### src/rtl/alu_pkg.sv
// Shared definitions for the sequential ALU: operation codes, FSM states and
// the bit positions of the packed status-flag vector.
package alu_pkg;

  localparam logic [3:0] FN_ADD = 4'd1;
  localparam logic [3:0] FN_SUB = 4'd2;
  localparam logic [3:0] FN_AND = 4'd3;
  localparam logic [3:0] FN_OR  = 4'd4;
  localparam logic [3:0] FN_XOR = 4'd5;
  localparam logic [3:0] FN_SHL = 4'd6;
  localparam logic [3:0] FN_SHR = 4'd7;
  localparam logic [3:0] FN_MUL = 4'd8;
  localparam logic [3:0] FN_DIV = 4'd9;

  typedef enum logic [1:0] {
    IDLE = 2'd0,
    ONE  = 2'd1,
    BUSY = 2'd2,
    DONE = 2'd3
  } alu_state_t;

  localparam int FLAG_Z   = 0;
  localparam int FLAG_C   = 1;
  localparam int FLAG_V   = 2;
  localparam int FLAG_ERR = 3;
  localparam int NFLAGS   = 4;

  function automatic logic is_iter(input logic [3:0] f);
    return (f == FN_MUL) || (f == FN_DIV);
  endfunction

endpackage

### src/rtl/alu_iter_unit.sv
// Shared MUL/DIV iteration datapath: one shift-add or restoring-divide step
// per cycle for WIDTH cycles after start; lo/hi hold product or quotient/remainder.
module alu_iter_unit #(
  parameter int WIDTH = 16
) (
  input  logic             clk,
  input  logic             rst,
  input  logic             start,
  input  logic             mode,
  input  logic [WIDTH-1:0] a,
  input  logic [WIDTH-1:0] b,
  output logic             done,
  output logic [WIDTH-1:0] lo,
  output logic [WIDTH-1:0] hi
);

  localparam int CW = $clog2(WIDTH) + 1;
  localparam logic [CW-1:0] LAST = CW'(WIDTH);

  logic [WIDTH-1:0] acc, sr, opd;
  logic [CW-1:0]    cnt;
  logic             mode_r;
  logic [WIDTH:0]   add_sum, shifted, trial;
  logic [WIDTH-1:0] acc_nxt, sr_nxt;

  // mode_r = 0: {acc, sr} shifts right with the multiplicand added into acc.
  // mode_r = 1: {acc, sr} shifts left, quotient bits enter sr from the right.
  always_comb begin
    add_sum = {1'b0, acc} + {1'b0, opd};
    shifted = {acc, sr[WIDTH-1]};
    trial   = shifted - {1'b0, opd};
    acc_nxt = acc;
    sr_nxt  = sr;
    if (mode_r) begin
      if (!trial[WIDTH]) begin
        acc_nxt = trial[WIDTH-1:0];
        sr_nxt  = {sr[WIDTH-2:0], 1'b1};
      end else begin
        acc_nxt = shifted[WIDTH-1:0];
        sr_nxt  = {sr[WIDTH-2:0], 1'b0};
      end
    end else if (sr[0]) begin
      acc_nxt = add_sum[WIDTH:1];
      sr_nxt  = {add_sum[0], sr[WIDTH-1:1]};
    end else begin
      acc_nxt = {1'b0, acc[WIDTH-1:1]};
      sr_nxt  = {acc[0], sr[WIDTH-1:1]};
    end
  end

  always_ff @(posedge clk) begin
    if (rst) begin
      acc    <= '0;
      sr     <= '0;
      opd    <= '0;
      mode_r <= 1'b0;
      cnt    <= LAST;
    end else if (start) begin
      acc    <= '0;
      sr     <= a;
      opd    <= b;
      mode_r <= mode;
      cnt    <= '0;
    end else if (cnt != LAST) begin
      acc <= acc_nxt;
      sr  <= sr_nxt;
      cnt <= cnt + CW'(1);
    end
  end

  assign done = (cnt == LAST);
  assign lo   = sr;
  assign hi   = acc;

endmodule

### src/rtl/alu_seq.sv
// Multi-cycle ALU with valid/ready on both sides, registered results and flags,
// single-cycle logic/arith ops and iterative MUL/DIV via alu_iter_unit.
module alu_seq #(
  parameter int WIDTH = 16
) (
  input  logic             clk,
  input  logic             rst,
  input  logic             in_valid,
  output logic             in_ready,
  input  logic [WIDTH-1:0] a,
  input  logic [WIDTH-1:0] b,
  input  logic [3:0]       func,
  output logic             out_valid,
  input  logic             out_ready,
  output logic [WIDTH-1:0] result,
  output logic [WIDTH-1:0] result_hi,
  output logic             flag_z,
  output logic             flag_c,
  output logic             flag_v,
  output logic             flag_err,
  output logic [1:0]       state_dbg
);
  import alu_pkg::*;

  localparam int SW = $clog2(WIDTH);
  localparam logic [WIDTH-1:0] WLIM = WIDTH'(WIDTH);

  alu_state_t        state, state_nxt;
  logic              accept, capture, iter_start, iter_done;
  logic [WIDTH-1:0]  a_r, b_r, iter_lo, iter_hi, res_c, hi_c;
  logic [3:0]        func_r;
  logic [WIDTH:0]    add_w, sub_w;
  logic [NFLAGS-1:0] flags_c, flags_r;

  // Handshake: a transfer happens on any edge where valid && ready are both
  // high; in_ready is high only in IDLE, out_valid holds with all outputs
  // stable until out_ready, and in_ready returns on the edge out_valid drops.
  assign in_ready   = (state == IDLE);
  assign accept     = in_valid && in_ready;
  assign iter_start = accept && is_iter(func);
  assign capture    = (state == ONE) || ((state == BUSY) && iter_done);
  assign state_dbg  = state;

  alu_iter_unit #(.WIDTH(WIDTH)) u_iter (
    .clk   (clk),
    .rst   (rst),
    .start (iter_start),
    .mode  (func == FN_DIV),
    .a     (a),
    .b     (b),
    .done  (iter_done),
    .lo    (iter_lo),
    .hi    (iter_hi)
  );

  always_ff @(posedge clk) begin
    if (rst) state <= IDLE;
    else     state <= state_nxt;
  end

  always_comb begin
    state_nxt = state;
    case (state)
      IDLE:    if (accept) state_nxt = is_iter(func) ? BUSY : ONE;
      ONE:     state_nxt = DONE;
      BUSY:    if (iter_done) state_nxt = DONE;
      DONE:    if (out_valid && out_ready) state_nxt = IDLE;
      default: state_nxt = IDLE;
    endcase
  end

  always_comb begin
    add_w   = {1'b0, a_r} + {1'b0, b_r};
    sub_w   = {1'b0, a_r} - {1'b0, b_r};
    res_c   = '0;
    hi_c    = '0;
    flags_c = '0;
    case (func_r)
      FN_ADD: begin
        res_c           = add_w[WIDTH-1:0];
        flags_c[FLAG_C] = add_w[WIDTH];
        flags_c[FLAG_V] = (a_r[WIDTH-1] == b_r[WIDTH-1]) && (add_w[WIDTH-1] != a_r[WIDTH-1]);
      end
      FN_SUB: begin
        res_c           = sub_w[WIDTH-1:0];
        flags_c[FLAG_C] = sub_w[WIDTH];
        flags_c[FLAG_V] = (a_r[WIDTH-1] != b_r[WIDTH-1]) && (sub_w[WIDTH-1] != a_r[WIDTH-1]);
      end
      FN_AND: res_c = a_r & b_r;
      FN_OR:  res_c = a_r | b_r;
      FN_XOR: res_c = a_r ^ b_r;
      FN_SHL: res_c = (b_r >= WLIM) ? '0 : (a_r << b_r[SW-1:0]);
      FN_SHR: res_c = (b_r >= WLIM) ? '0 : (a_r >> b_r[SW-1:0]);
      FN_MUL: begin
        res_c           = iter_lo;
        hi_c            = iter_hi;
        flags_c[FLAG_C] = |iter_hi;
      end
      FN_DIV: begin
        res_c             = iter_lo;
        hi_c              = iter_hi;
        flags_c[FLAG_ERR] = (b_r == '0);
      end
      default: flags_c[FLAG_ERR] = 1'b1;
    endcase
    flags_c[FLAG_Z] = (res_c == '0);
  end

  // out_valid trails entry into DONE by one edge, so results are settled in
  // the output registers a full cycle before they are offered.
  always_ff @(posedge clk) begin
    if (rst) begin
      a_r       <= '0;
      b_r       <= '0;
      func_r    <= '0;
      result    <= '0;
      result_hi <= '0;
      flags_r   <= '0;
      out_valid <= 1'b0;
    end else begin
      if (accept) begin
        a_r    <= a;
        b_r    <= b;
        func_r <= func;
      end
      if (capture) begin
        result    <= res_c;
        result_hi <= hi_c;
        flags_r   <= flags_c;
      end
      if (out_valid && out_ready) out_valid <= 1'b0;
      else if (state == DONE)     out_valid <= 1'b1;
    end
  end

  assign flag_z   = flags_r[FLAG_Z];
  assign flag_c   = flags_r[FLAG_C];
  assign flag_v   = flags_r[FLAG_V];
  assign flag_err = flags_r[FLAG_ERR];

endmodule

### config.mk
export PLATFORM = asap7
export DESIGN_NAME = alu_seq
export DESIGN_NICKNAME = d
export VERILOG_FILES = /design/src/rtl/alu_pkg.sv /design/src/rtl/alu_iter_unit.sv /design/src/rtl/alu_seq.sv
export SDC_FILE = /design/constraint.sdc
export NUM_CORES = 1
export LEC_CHECK = 0
export BUFFER_PORTS_ARGS = -buffer_cell BUFx2_ASAP7_75t_R
export CORE_UTILIZATION = 25
export CORNER = BC
export CTS_BUF_LIST = BUFx8_ASAP7_75t_R
export CTS_CLUSTER_DIAMETER = 25
export CTS_CLUSTER_SIZE = 8
export DETAILED_ROUTE_END_ITERATION = 16
export PLACE_DENSITY = 0.51
export SETUP_SLACK_MARGIN = 2.0
export SLEW_MARGIN = 10
export SYNTH_ARGS = -nofsm -noshare
export SYNTH_HDL_FRONTEND = slang
export SYNTH_SLANG_ARGS = --single-unit
### constraint.sdc
# times in ps, capacitances in fF
create_clock -name clk -period 800 [get_ports clk]
set_input_delay 160 -clock clk [delete_from_list [all_inputs] [get_ports clk]]
set_output_delay 160 -clock clk [all_outputs]
set_load 2 [all_outputs]
==> results.sh, run 1 <==
export IMPL_outcome="finished clean"
export IMPL_fin_tns_setup_ps=0
export IMPL_syn_area_per_cell_um2=0.116
export IMPL_routed_wl_um=5310
export IMPL_synth_cells=1520
export IMPL_total_power_w=0.00128
export IMPL_timing_hold_violations_final=0
export IMPL_hold_path_depth=1
export IMPL_busiest_layer="M2"
export IMPL_tightest_slew_ps=240
export IMPL_die_area_um2=818
export IMPL_yosysWarningCount=1
export IMPL_drt_iter0_drc=389
export IMPL_synth_area_leaders="DFFHQNx1 21%, OA211x2 12%, AO21x1 7.0%"
export IMPL_final_min_clock_period_ps=507
export IMPL_grt_pass1_vias=12500
export IMPL_cts_buffer_depth=2
export IMPL_max_slew_margin_rel_pct=25.1
export IMPL_numCtsBuffers=17
export IMPL_fmax_mhz=1970
export IMPL_grtUsagem2_pct=18.1
export IMPL_initial_core_util_pct=25.2
export IMPL_final_nets=1526
export IMPL_critPathMaxFanout=50
export IMPL_reg2reg_depth=14
export IMPL_worstReg2RegEnd="flags_r[0]$_SDFFE_PP0P_"
export IMPL_root_buffer="BUFx8"
export IMPL_maxSlewViolCount=0
export IMPL_fp_dieW_um=28.6
export IMPL_synthArstFlopShare_pct=0
export IMPL_clkSinkCount=129
export IMPL_core_um2=703
export IMPL_clkSlewWorstSetupHoldPaths_ps=12
export IMPL_critical_path_class="register to register"
export IMPL_fin_skew_ps=3.16
export IMPL_ctsResizeCount=0
export IMPL_drc=0
export IMPL_port_buffers=79
export IMPL_rsz0062_at_grt="false"
export IMPL_grt_usage_pct=7.62
export IMPL_min_delay_start="flags_r[2]$_SDFFE_PP0P_"
export IMPL_synth_nets=1567
export IMPL_rows=98
export IMPL_area_delta_synth_final_pct=3.44
export IMPL_r2r_start="b_r[1]$_SDFFE_PP0P_"
export IMPL_num_vias=14300
export IMPL_ant_nets=0
export IMPL_powerDensity_mw_per_mm2=7000
export IMPL_grt_pass1_wl_um=7700
export IMPL_gp_congestion=0.572
export IMPL_gr_total_overflow=0
export IMPL_synthesis_area_um2=177
export IMPL_grtUsagem4_pct=1.75
export IMPL_yosys_area_top_type="DFFHQNx1"
export IMPL_whs_endpoint="flags_r[2]$_SDFFE_PP0P_"
export IMPL_ios=80
export IMPL_leakage_nw=124
export IMPL_clock_latency_ps=51
export IMPL_arrival_ps=543
export IMPL_drt_first_pass_iters=4
export IMPL_start_kind="register"
export IMPL_ys_dominant_reg_cell="DFFHQNx1"
export IMPL_drv_cap=0
export IMPL_period_share_pct=63.3
export IMPL_dpl_hpwl_um=3980
export IMPL_synth_cell_types=51
export IMPL_cts_hold_buf=0
export IMPL_r2r_setup_slack_ps=293
export IMPL_cts_tree="done"
export IMPL_postCtsSetupBuffers=0
export IMPL_peakVddDrop_uv=2750
export IMPL_yosysTopAreaCellShare_pct=21.3
export IMPL_die_h_um=28.6
export IMPL_grt_max_degree=59
export IMPL_end_kind="register"
export IMPL_use_m3_pct=15.3
export IMPL_diodes=0
export IMPL_final_layout_size_suffix_gt1_share_pct=43.0
export IMPL_required_ps=836
export IMPL_finalSetupViolations=0
export IMPL_ys_seq_elements=129
export IMPL_ys_seq_area_share_pct=21.3
export IMPL_hp_class="register to register"
export IMPL_wl_per_cell_um=3.05
export IMPL_vias_per_cell=8.24
export IMPL_fill_cells=3209
export IMPL_cts_max_level=4
[state kept, by name, indices dropped and copies added (netlist names)]
register and cells:
flags_r 4, u_iter.opd 16, b_r 16, result 16
u_iter.lo 16, out_valid 1, func_r 4, result_hi 16
a_r 16, u_iter.mode_r 1, u_iter.hi 16, u_iter.cnt 5
state_dbg 2
[final cells by class]
type | count | area [um2] | share of cell area (%)
Multi-Input combinational cell | 1115 | 122 | 66.7
Sequential cell | 129 | 37.6 | 20.5
Tap cell | 246 | 7.17 | 3.92
Timing Repair Buffer | 85 | 6.28 | 3.43
Inverter | 131 | 5.80 | 3.17
Clock buffer | 18 | 3.15 | 1.72
Clock inverter | 14 | 0.933 | 0.510
[routing by layer]
layer | wire (um) | up-vias
M1 | - | 5308
M4 | 399 | 99
M2 | 2160 | 8073
M5 | 148 | 2
M3 | 2600 | 835
M6 | 4 | 0
M7 | 0 | -
[cells in the mapped netlist (7+ instances only)]
master / count
BUFx3: 12
AOI211x1: 8
AO21x1: 141
OR4x1: 10
AO22x1: 8
OAI21x1: 30
AND2x2: 62
NOR2x1: 46
XNOR2x2: 61
DFFHQNx1: 129
BUFx2: 122
NAND3x1: 9
AND4x1: 14
AO221x1: 22
AND3x1: 37
AOI221x1: 7
NAND2x1: 114
AOI21x1: 9
OA21x2: 76
MAJx2: 46
INVx1: 126
XOR2x2: 17
OA211x2: 186
FAx1: 7
OR2x2: 51
OA22x2: 7
OR3x1: 89
OAI22x1: 11
[per-stage QoR]
| step | cells | hold slack, ps | util (%) | instance area (um2) | setup slack (ps) |
|---|---|---|---|---|---|
| global placement | 1706 | 40.9 | 25.5 | 179 | 322 |
| floorplan | 1520 | 39.1 | - | 177 | 417 |
| CTS | 1738 | 41.4 | 26.0 | 183 | 311 |
| global route | 1738 | 44.6 | 26.0 | 183 | 281 |
| finish | 1738 | 40.8 | 26.0 | 183 | 293 |
| detailed placement | 1706 | 40.7 | 25.5 | 179 | 317 |
[logic make-up after synthesis]
| logic type | share of synthesized area (%) |
|---|---|
| simple gates | 22.8 |
| fa+ha+maj | 4.22 |
| flops | 21.3 |
| compound gates | 34.2 |
| xor+xnor | 7.76 |
| buf+inv | 9.75 |
[worst max-delay path, cell delays in order, from the launching register on]
cell and delay [ps]:
DFFHQNx1 95, INVx2 82, FAx1 62, MAJx2 26
MAJx2 21, OAI21x1 16, AO31x2 19, AO221x1 26
AO32x1 27, XOR2x2 24, OA211x2 18, OA21x2 19
NAND3x1 8, OR3x1 23, AOI21x1 8
[how the worst max path moves through the flow]
stage	end	cells after the start	slack, ps	startpoint
6_report	flags_r[0]$_SDFFE_PP0P_	14	293	b_r[1]$_SDFFE_PP0P_
5_1_grt	flags_r[0]$_SDFFE_PP0P_	14	281	b_r[1]$_SDFFE_PP0P_
4_1_cts	flags_r[0]$_SDFFE_PP0P_	14	311	b_r[1]$_SDFFE_PP0P_
3_5_place_dp	flags_r[0]$_SDFFE_PP0P_	14	317	b_r[1]$_SDFFE_PP0P_
3_3_place_gp	flags_r[0]$_SDFFE_PP0P_	14	322	b_r[1]$_SDFFE_PP0P_
2_1_floorplan	u_iter.hi[14]$_SDFFE_PP0P_	16	417	u_iter.hi[1]$_SDFFE_PP0P_
[cells in the final DEF, fill, tap and decap left out, types with 61 or more instances in the layout]
master | Yosys | layout
OA211x2 | 186 | 186
AO21x1 | 141 | 141
INVx1 | 126 | 131
DFFHQNx1 | 129 | 129
NAND2x1 | 114 | 114
OR3x1 | 89 | 89
BUFx2 | 122 | 79
OA21x2 | 76 | 76
AND2x2 | 62 | 62
XNOR2x2 | 61 | 61
[where the power goes]
part / leakage (nW) / internal [W] / total [W] / switching (W)
Clock: 3.33 / 0.000109 / 0.000213 / 0.000104
Combinational: 99.8 / 0.000361 / 0.000685 / 0.000324
Sequential: 21.0 / 0.000298 / 0.000384 / 0.0000867
Total: 124 / 0.000767 / 0.00128 / 0.000515
No activity file was read; power rests on OpenSTA's default activity.
==> inputs of run 2 (changes only) <==
==> constraint.sdc (replaced) <==
# times in ps, capacitances in fF
create_clock -name clk -period 525 [get_ports clk]
set_input_delay 105 -clock clk [delete_from_list [all_inputs] [get_ports clk]]
set_output_delay 105 -clock clk [all_outputs]
set_load 2 [all_outputs]
==> results.sh, run 2 (synthesis results as in run 1) <==
export IMPL_gp_congestion=0.590
export IMPL_final_layout_size_suffix_gt1_share_pct=43.7
export IMPL_num_vias=14500
export IMPL_final_min_clock_period_ps=400
export IMPL_period_share_pct=76.1
export IMPL_initial_core_util_pct=25.2
export IMPL_ant_nets=0
export IMPL_multi_input_area_um2=122
export IMPL_max_slew_margin_rel_pct=33.3
export IMPL_hold_path_depth=1
export IMPL_dpl_hpwl_um=4020
export IMPL_diodes=0
export IMPL_die_h_um=28.6
export IMPL_clock_latency_ps=57
export IMPL_core_um2=703
export IMPL_drc=0
export IMPL_peakVddDrop_uv=3910
export IMPL_timing_hold_violations_final=0
export IMPL_ctsResizeCount=0
export IMPL_ios=80
export IMPL_area_delta_synth_final_pct=4.64
export IMPL_regArea_um2=37.6
export IMPL_end_kind="register"
export IMPL_fin_skew_ps=9.63
export IMPL_total_power_w=0.00200
export IMPL_routed_wl_um=5360
export IMPL_clkSlewWorstSetupHoldPaths_ps=15
export IMPL_critical_path_class="register to register"
export IMPL_leakage_nw=126
export IMPL_postCtsSetupBuffers=0
export IMPL_rsz0062_at_grt="false"
export IMPL_fill_cells=3210
export IMPL_drv_cap=0
export IMPL_cts_buffer_depth=2
export IMPL_outcome="finished clean"
export IMPL_arrival_ps=446
export IMPL_vias_per_cell=8.31
export IMPL_drt_iter0_drc=379
export IMPL_clkSinkCount=129
export IMPL_reg2reg_depth=16
export IMPL_grt_usage_pct=7.63
export IMPL_fmax_mhz=2500
export IMPL_powerDensity_mw_per_mm2=10800
export IMPL_grt_pass1_vias=12600
export IMPL_maxSlewViolCount=0
export IMPL_fin_tns_setup_ps=0
export IMPL_numCtsBuffers=17
export IMPL_rows=98
export IMPL_cts_max_level=4
export IMPL_die_area_um2=818
export IMPL_tightest_slew_ps=213
export IMPL_root_buffer="BUFx8"
export IMPL_grt_pass1_wl_um=7740
export IMPL_start_kind="register"
export IMPL_cts_tree="done"
export IMPL_fp_dieW_um=28.6
export IMPL_final_nets=1536
export IMPL_port_buffers=79
export IMPL_required_ps=572
export IMPL_layout_commonest_cell="OA211x2"
export IMPL_layout_common_cells="186 x OA211x2, 141 x AO21x1, 129 x DFFHQNx1"
export IMPL_hp_class="register to register"
export IMPL_grt_max_degree=59
export IMPL_drt_first_pass_iters=4
export IMPL_cts_hold_buf=0
export IMPL_critPathMaxFanout=5
export IMPL_finalSetupViolations=0
export IMPL_gr_total_overflow=0
export IMPL_wl_per_cell_um=3.07
[run 2: layer usage]
metal  up-vias  routed length, um  track usage, %
M1        5328                  -               -
M2        8225               2120            17.5
M3         879               2720            16.3
M4         100                404            1.61
M5           0                111            1.40
M6           0                  0               0
M7           -                  0               0
[run 2: critical path, cell delays in order (launching register included)]
cell	delay, ps
DFFHQNx1	51
INVx1	25
FAx1	20
INVx1	14
FAx1	21
MAJx2	26
MAJx2	24
OA211x2	25
OR5x1	31
AND3x2	15
MAJx2	20
MAJx2	20
XOR2x2	24
AND2x2	16
XNOR2x1	16
AO221x1	21
OA211x2	20
[run 2: worst paths after layout]
kind / from / end / slack, ps
setup reg to reg: u_iter.hi[1]$_SDFFE_PP0P_ / u_iter.hi[14]$_SDFFE_PP0P_ / 125
hold / removal: flags_r[2]$_SDFFE_PP0P_ / flags_r[2]$_SDFFE_PP0P_ / 41
setup / recovery: u_iter.hi[1]$_SDFFE_PP0P_ / u_iter.hi[14]$_SDFFE_PP0P_ / 125
hold reg to reg: flags_r[2]$_SDFFE_PP0P_ / flags_r[2]$_SDFFE_PP0P_ / 41
[run 2: power by group]
group          switching (W)  internal, W
clock               0.000197     0.000172
sequential          0.000118     0.000452
combinational       0.000508     0.000548
[run 2: final cells by class]
type | count | area share (%)
Multi-Input combinational cell | 1115 | 65.9
Timing Repair Buffer | 95 | 3.87
Sequential cell | 129 | 20.3
Inverter | 131 | 3.13
Clock inverter | 15 | 1.28
Tap cell | 246 | 3.87
Clock buffer | 17 | 1.61
[run 2: stage by stage]
step	util, %	instances	hold slack, ps	setup WS, ps	area (um2)
6_report	26.3	1748	40.8	125	185
5_1_grt	26.3	1748	43.0	113	185
4_1_cts	26.3	1748	41.6	126	185
3_5_place_dp	25.6	1716	40.8	123	180
3_3_place_gp	25.6	1716	40.8	125	180
2_1_floorplan	-	1520	39.1	142	177
==> inputs of run 3 (changes only) <==
==> constraint.sdc (replaced) <==
# times in ps, capacitances in fF
create_clock -name clk -period 380 [get_ports clk]
set_input_delay 76 -clock clk [delete_from_list [all_inputs] [get_ports clk]]
set_output_delay 76 -clock clk [all_outputs]
set_load 2 [all_outputs]
==> results.sh, run 3 (synthesis results as in run 1) <==
export IMPL_fin_skew_ps=6.42
export IMPL_crit_top_cell="MAJx2"
export IMPL_num_vias=14700
export IMPL_wl_per_cell_um=2.98
export IMPL_cts_tree="done"
export IMPL_regArea_um2=37.6
export IMPL_rows=98
export IMPL_powerDensity_mw_per_mm2=14700
export IMPL_crit_buf_inv=2
export IMPL_grt_usage_pct=7.74
export IMPL_numCtsBuffers=17
export IMPL_fill_cells=3228
export IMPL_final_layout_size_suffix_gt1_share_pct=46.5
export IMPL_ios=80
export IMPL_hp_class="register to register"
export IMPL_finalSetupViolations=0
export IMPL_max_stage_delay_ps=38
export IMPL_drt_iter0_drc=358
export IMPL_wl_m2_um=2160
export IMPL_drt_first_pass_iters=5
export IMPL_fmax_mhz=2710
export IMPL_ant_nets=0
export IMPL_tightest_slew_ps=139
export IMPL_cp_depth=16
export IMPL_top_layer="M5"
export IMPL_gr_total_overflow=0
export IMPL_timing_hold_violations_final=0
export IMPL_cp_top_family="adder cells"
export IMPL_area_delta_synth_final_pct=8.20
export IMPL_critPathMaxFanout=4
export IMPL_grt_pass1_vias=12900
export IMPL_grt_max_degree=68
export IMPL_total_power_w=0.00281
export IMPL_layout_commonest_cell="OA211x2"
export IMPL_end_kind="register"
export IMPL_cts_max_level=4
export IMPL_wl_m4_um=431
export IMPL_start_kind="register"
export IMPL_drv_cap=0
export IMPL_maxSlewViolCount=0
export IMPL_peakVddDrop_uv=3790
export IMPL_diodes=0
export IMPL_reg2reg_depth=16
export IMPL_outcome="finished clean"
export IMPL_max_slew_margin_rel_pct=56.7
export IMPL_core_um2=703
export IMPL_die_h_um=28.6
export IMPL_fp_dieW_um=28.6
export IMPL_rsz0062_at_grt="true"
export IMPL_final_min_clock_period_ps=369
export IMPL_cts_buffer_depth=2
export IMPL_period_share_pct=97.2
export IMPL_hold_path_depth=1
export IMPL_wl_m3_um=2730
export IMPL_root_buffer="BUFx8"
export IMPL_drc=0
export IMPL_grt_pass1_wl_um=7880
export IMPL_die_area_um2=818
export IMPL_required_ps=424
export IMPL_vias_per_cell=8.06
export IMPL_dpl_hpwl_um=4250
export IMPL_gp_congestion=0.627
export IMPL_final_nets=1611
export IMPL_cp_cell_sequence="INVx2, FAx1, INVx1, FAx1, MAJx2, MAJx2, OA211x2, OR5x1, AND3x2, MAJx2, MAJx2, XOR2x2, AND2x2, XNOR2x1, AO221x1, OA211x2"
export IMPL_critical_path_class="register to register"
export IMPL_layout_common_cells="186 x OA211x2, 141 x AO21x1, 129 x DFFHQNx1"
export IMPL_slowest_stage="DFFHQNx1"
export IMPL_clock_latency_ps=53
export IMPL_whs_ps=44.8
export IMPL_r2r_setup_slack_ps=11
export IMPL_routed_wl_um=5440
export IMPL_clkSinkCount=129
export IMPL_initial_core_util_pct=25.2
export IMPL_clkSlewWorstSetupHoldPaths_ps=14
export IMPL_multi_input_area_um2=122
export IMPL_leakage_nw=135
export IMPL_arrival_ps=414
export IMPL_port_buffers=79
[run 3: area by class of cell]
cell class / count / area share, %
flip-flops and latches: 129 / 19.6
multi-input cells: 1115 / 63.8
clock buffers: 18 / 1.64
well taps: 246 / 3.75
inverters: 131 / 3.05
repair buffers: 170 / 7.26
clock inverters: 14 / 0.898
[run 3: metal layers]
metal | GRT usage [%] | up-vias
M1 | - | 5475
M2 | 18.2 | 8265
M3 | 16.1 | 843
M4 | 1.69 | 111
M5 | 1.43 | 0
M6 | 0 | 0
M7 | 0 | -
[run 3: power by group]
group / internal (W) / switching [W]
clock network: 0.000239 / 0.000246
logic: 0.000808 / 0.000788
registers: 0.000626 / 0.000102
[run 3: final timing paths]
path                                            startpoint                    endpoint
worst min-delay path               flags_r[2]$_SDFFE_PP0P_     flags_r[2]$_SDFFE_PP0P_
worst min register to register     flags_r[2]$_SDFFE_PP0P_     flags_r[2]$_SDFFE_PP0P_
worst max register to register  u_iter.opd[1]$_SDFFE_PP0P_  u_iter.hi[14]$_SDFFE_PP0P_
worst max-delay path            u_iter.opd[1]$_SDFFE_PP0P_  u_iter.hi[14]$_SDFFE_PP0P_
[run 3: through the flow]
stage | setup WS, ps | TNS [ps] | area, um2 | cells | util, %
2_1_floorplan | 1.11 | 0 | 177 | 1520 | -
3_3_place_gp | -2.63 | -2.63 | 187 | 1790 | 26.5
3_5_place_dp | -1.49 | -1.49 | 187 | 1790 | 26.5
4_1_cts | 8.19 | 0 | 191 | 1822 | 27.2
5_1_grt | 0.870 | 0 | 192 | 1823 | 27.2
6_report | 10.7 | 0 | 192 | 1823 | 27.2
[run 3: what timing repair did]
item                       4_1_cts  5_1_grt
setup buffers                    0        1
pin swaps                        0        1
gates resized for setup          1        0
hold buffers                     0        0
setup endpoints to repair        1        2
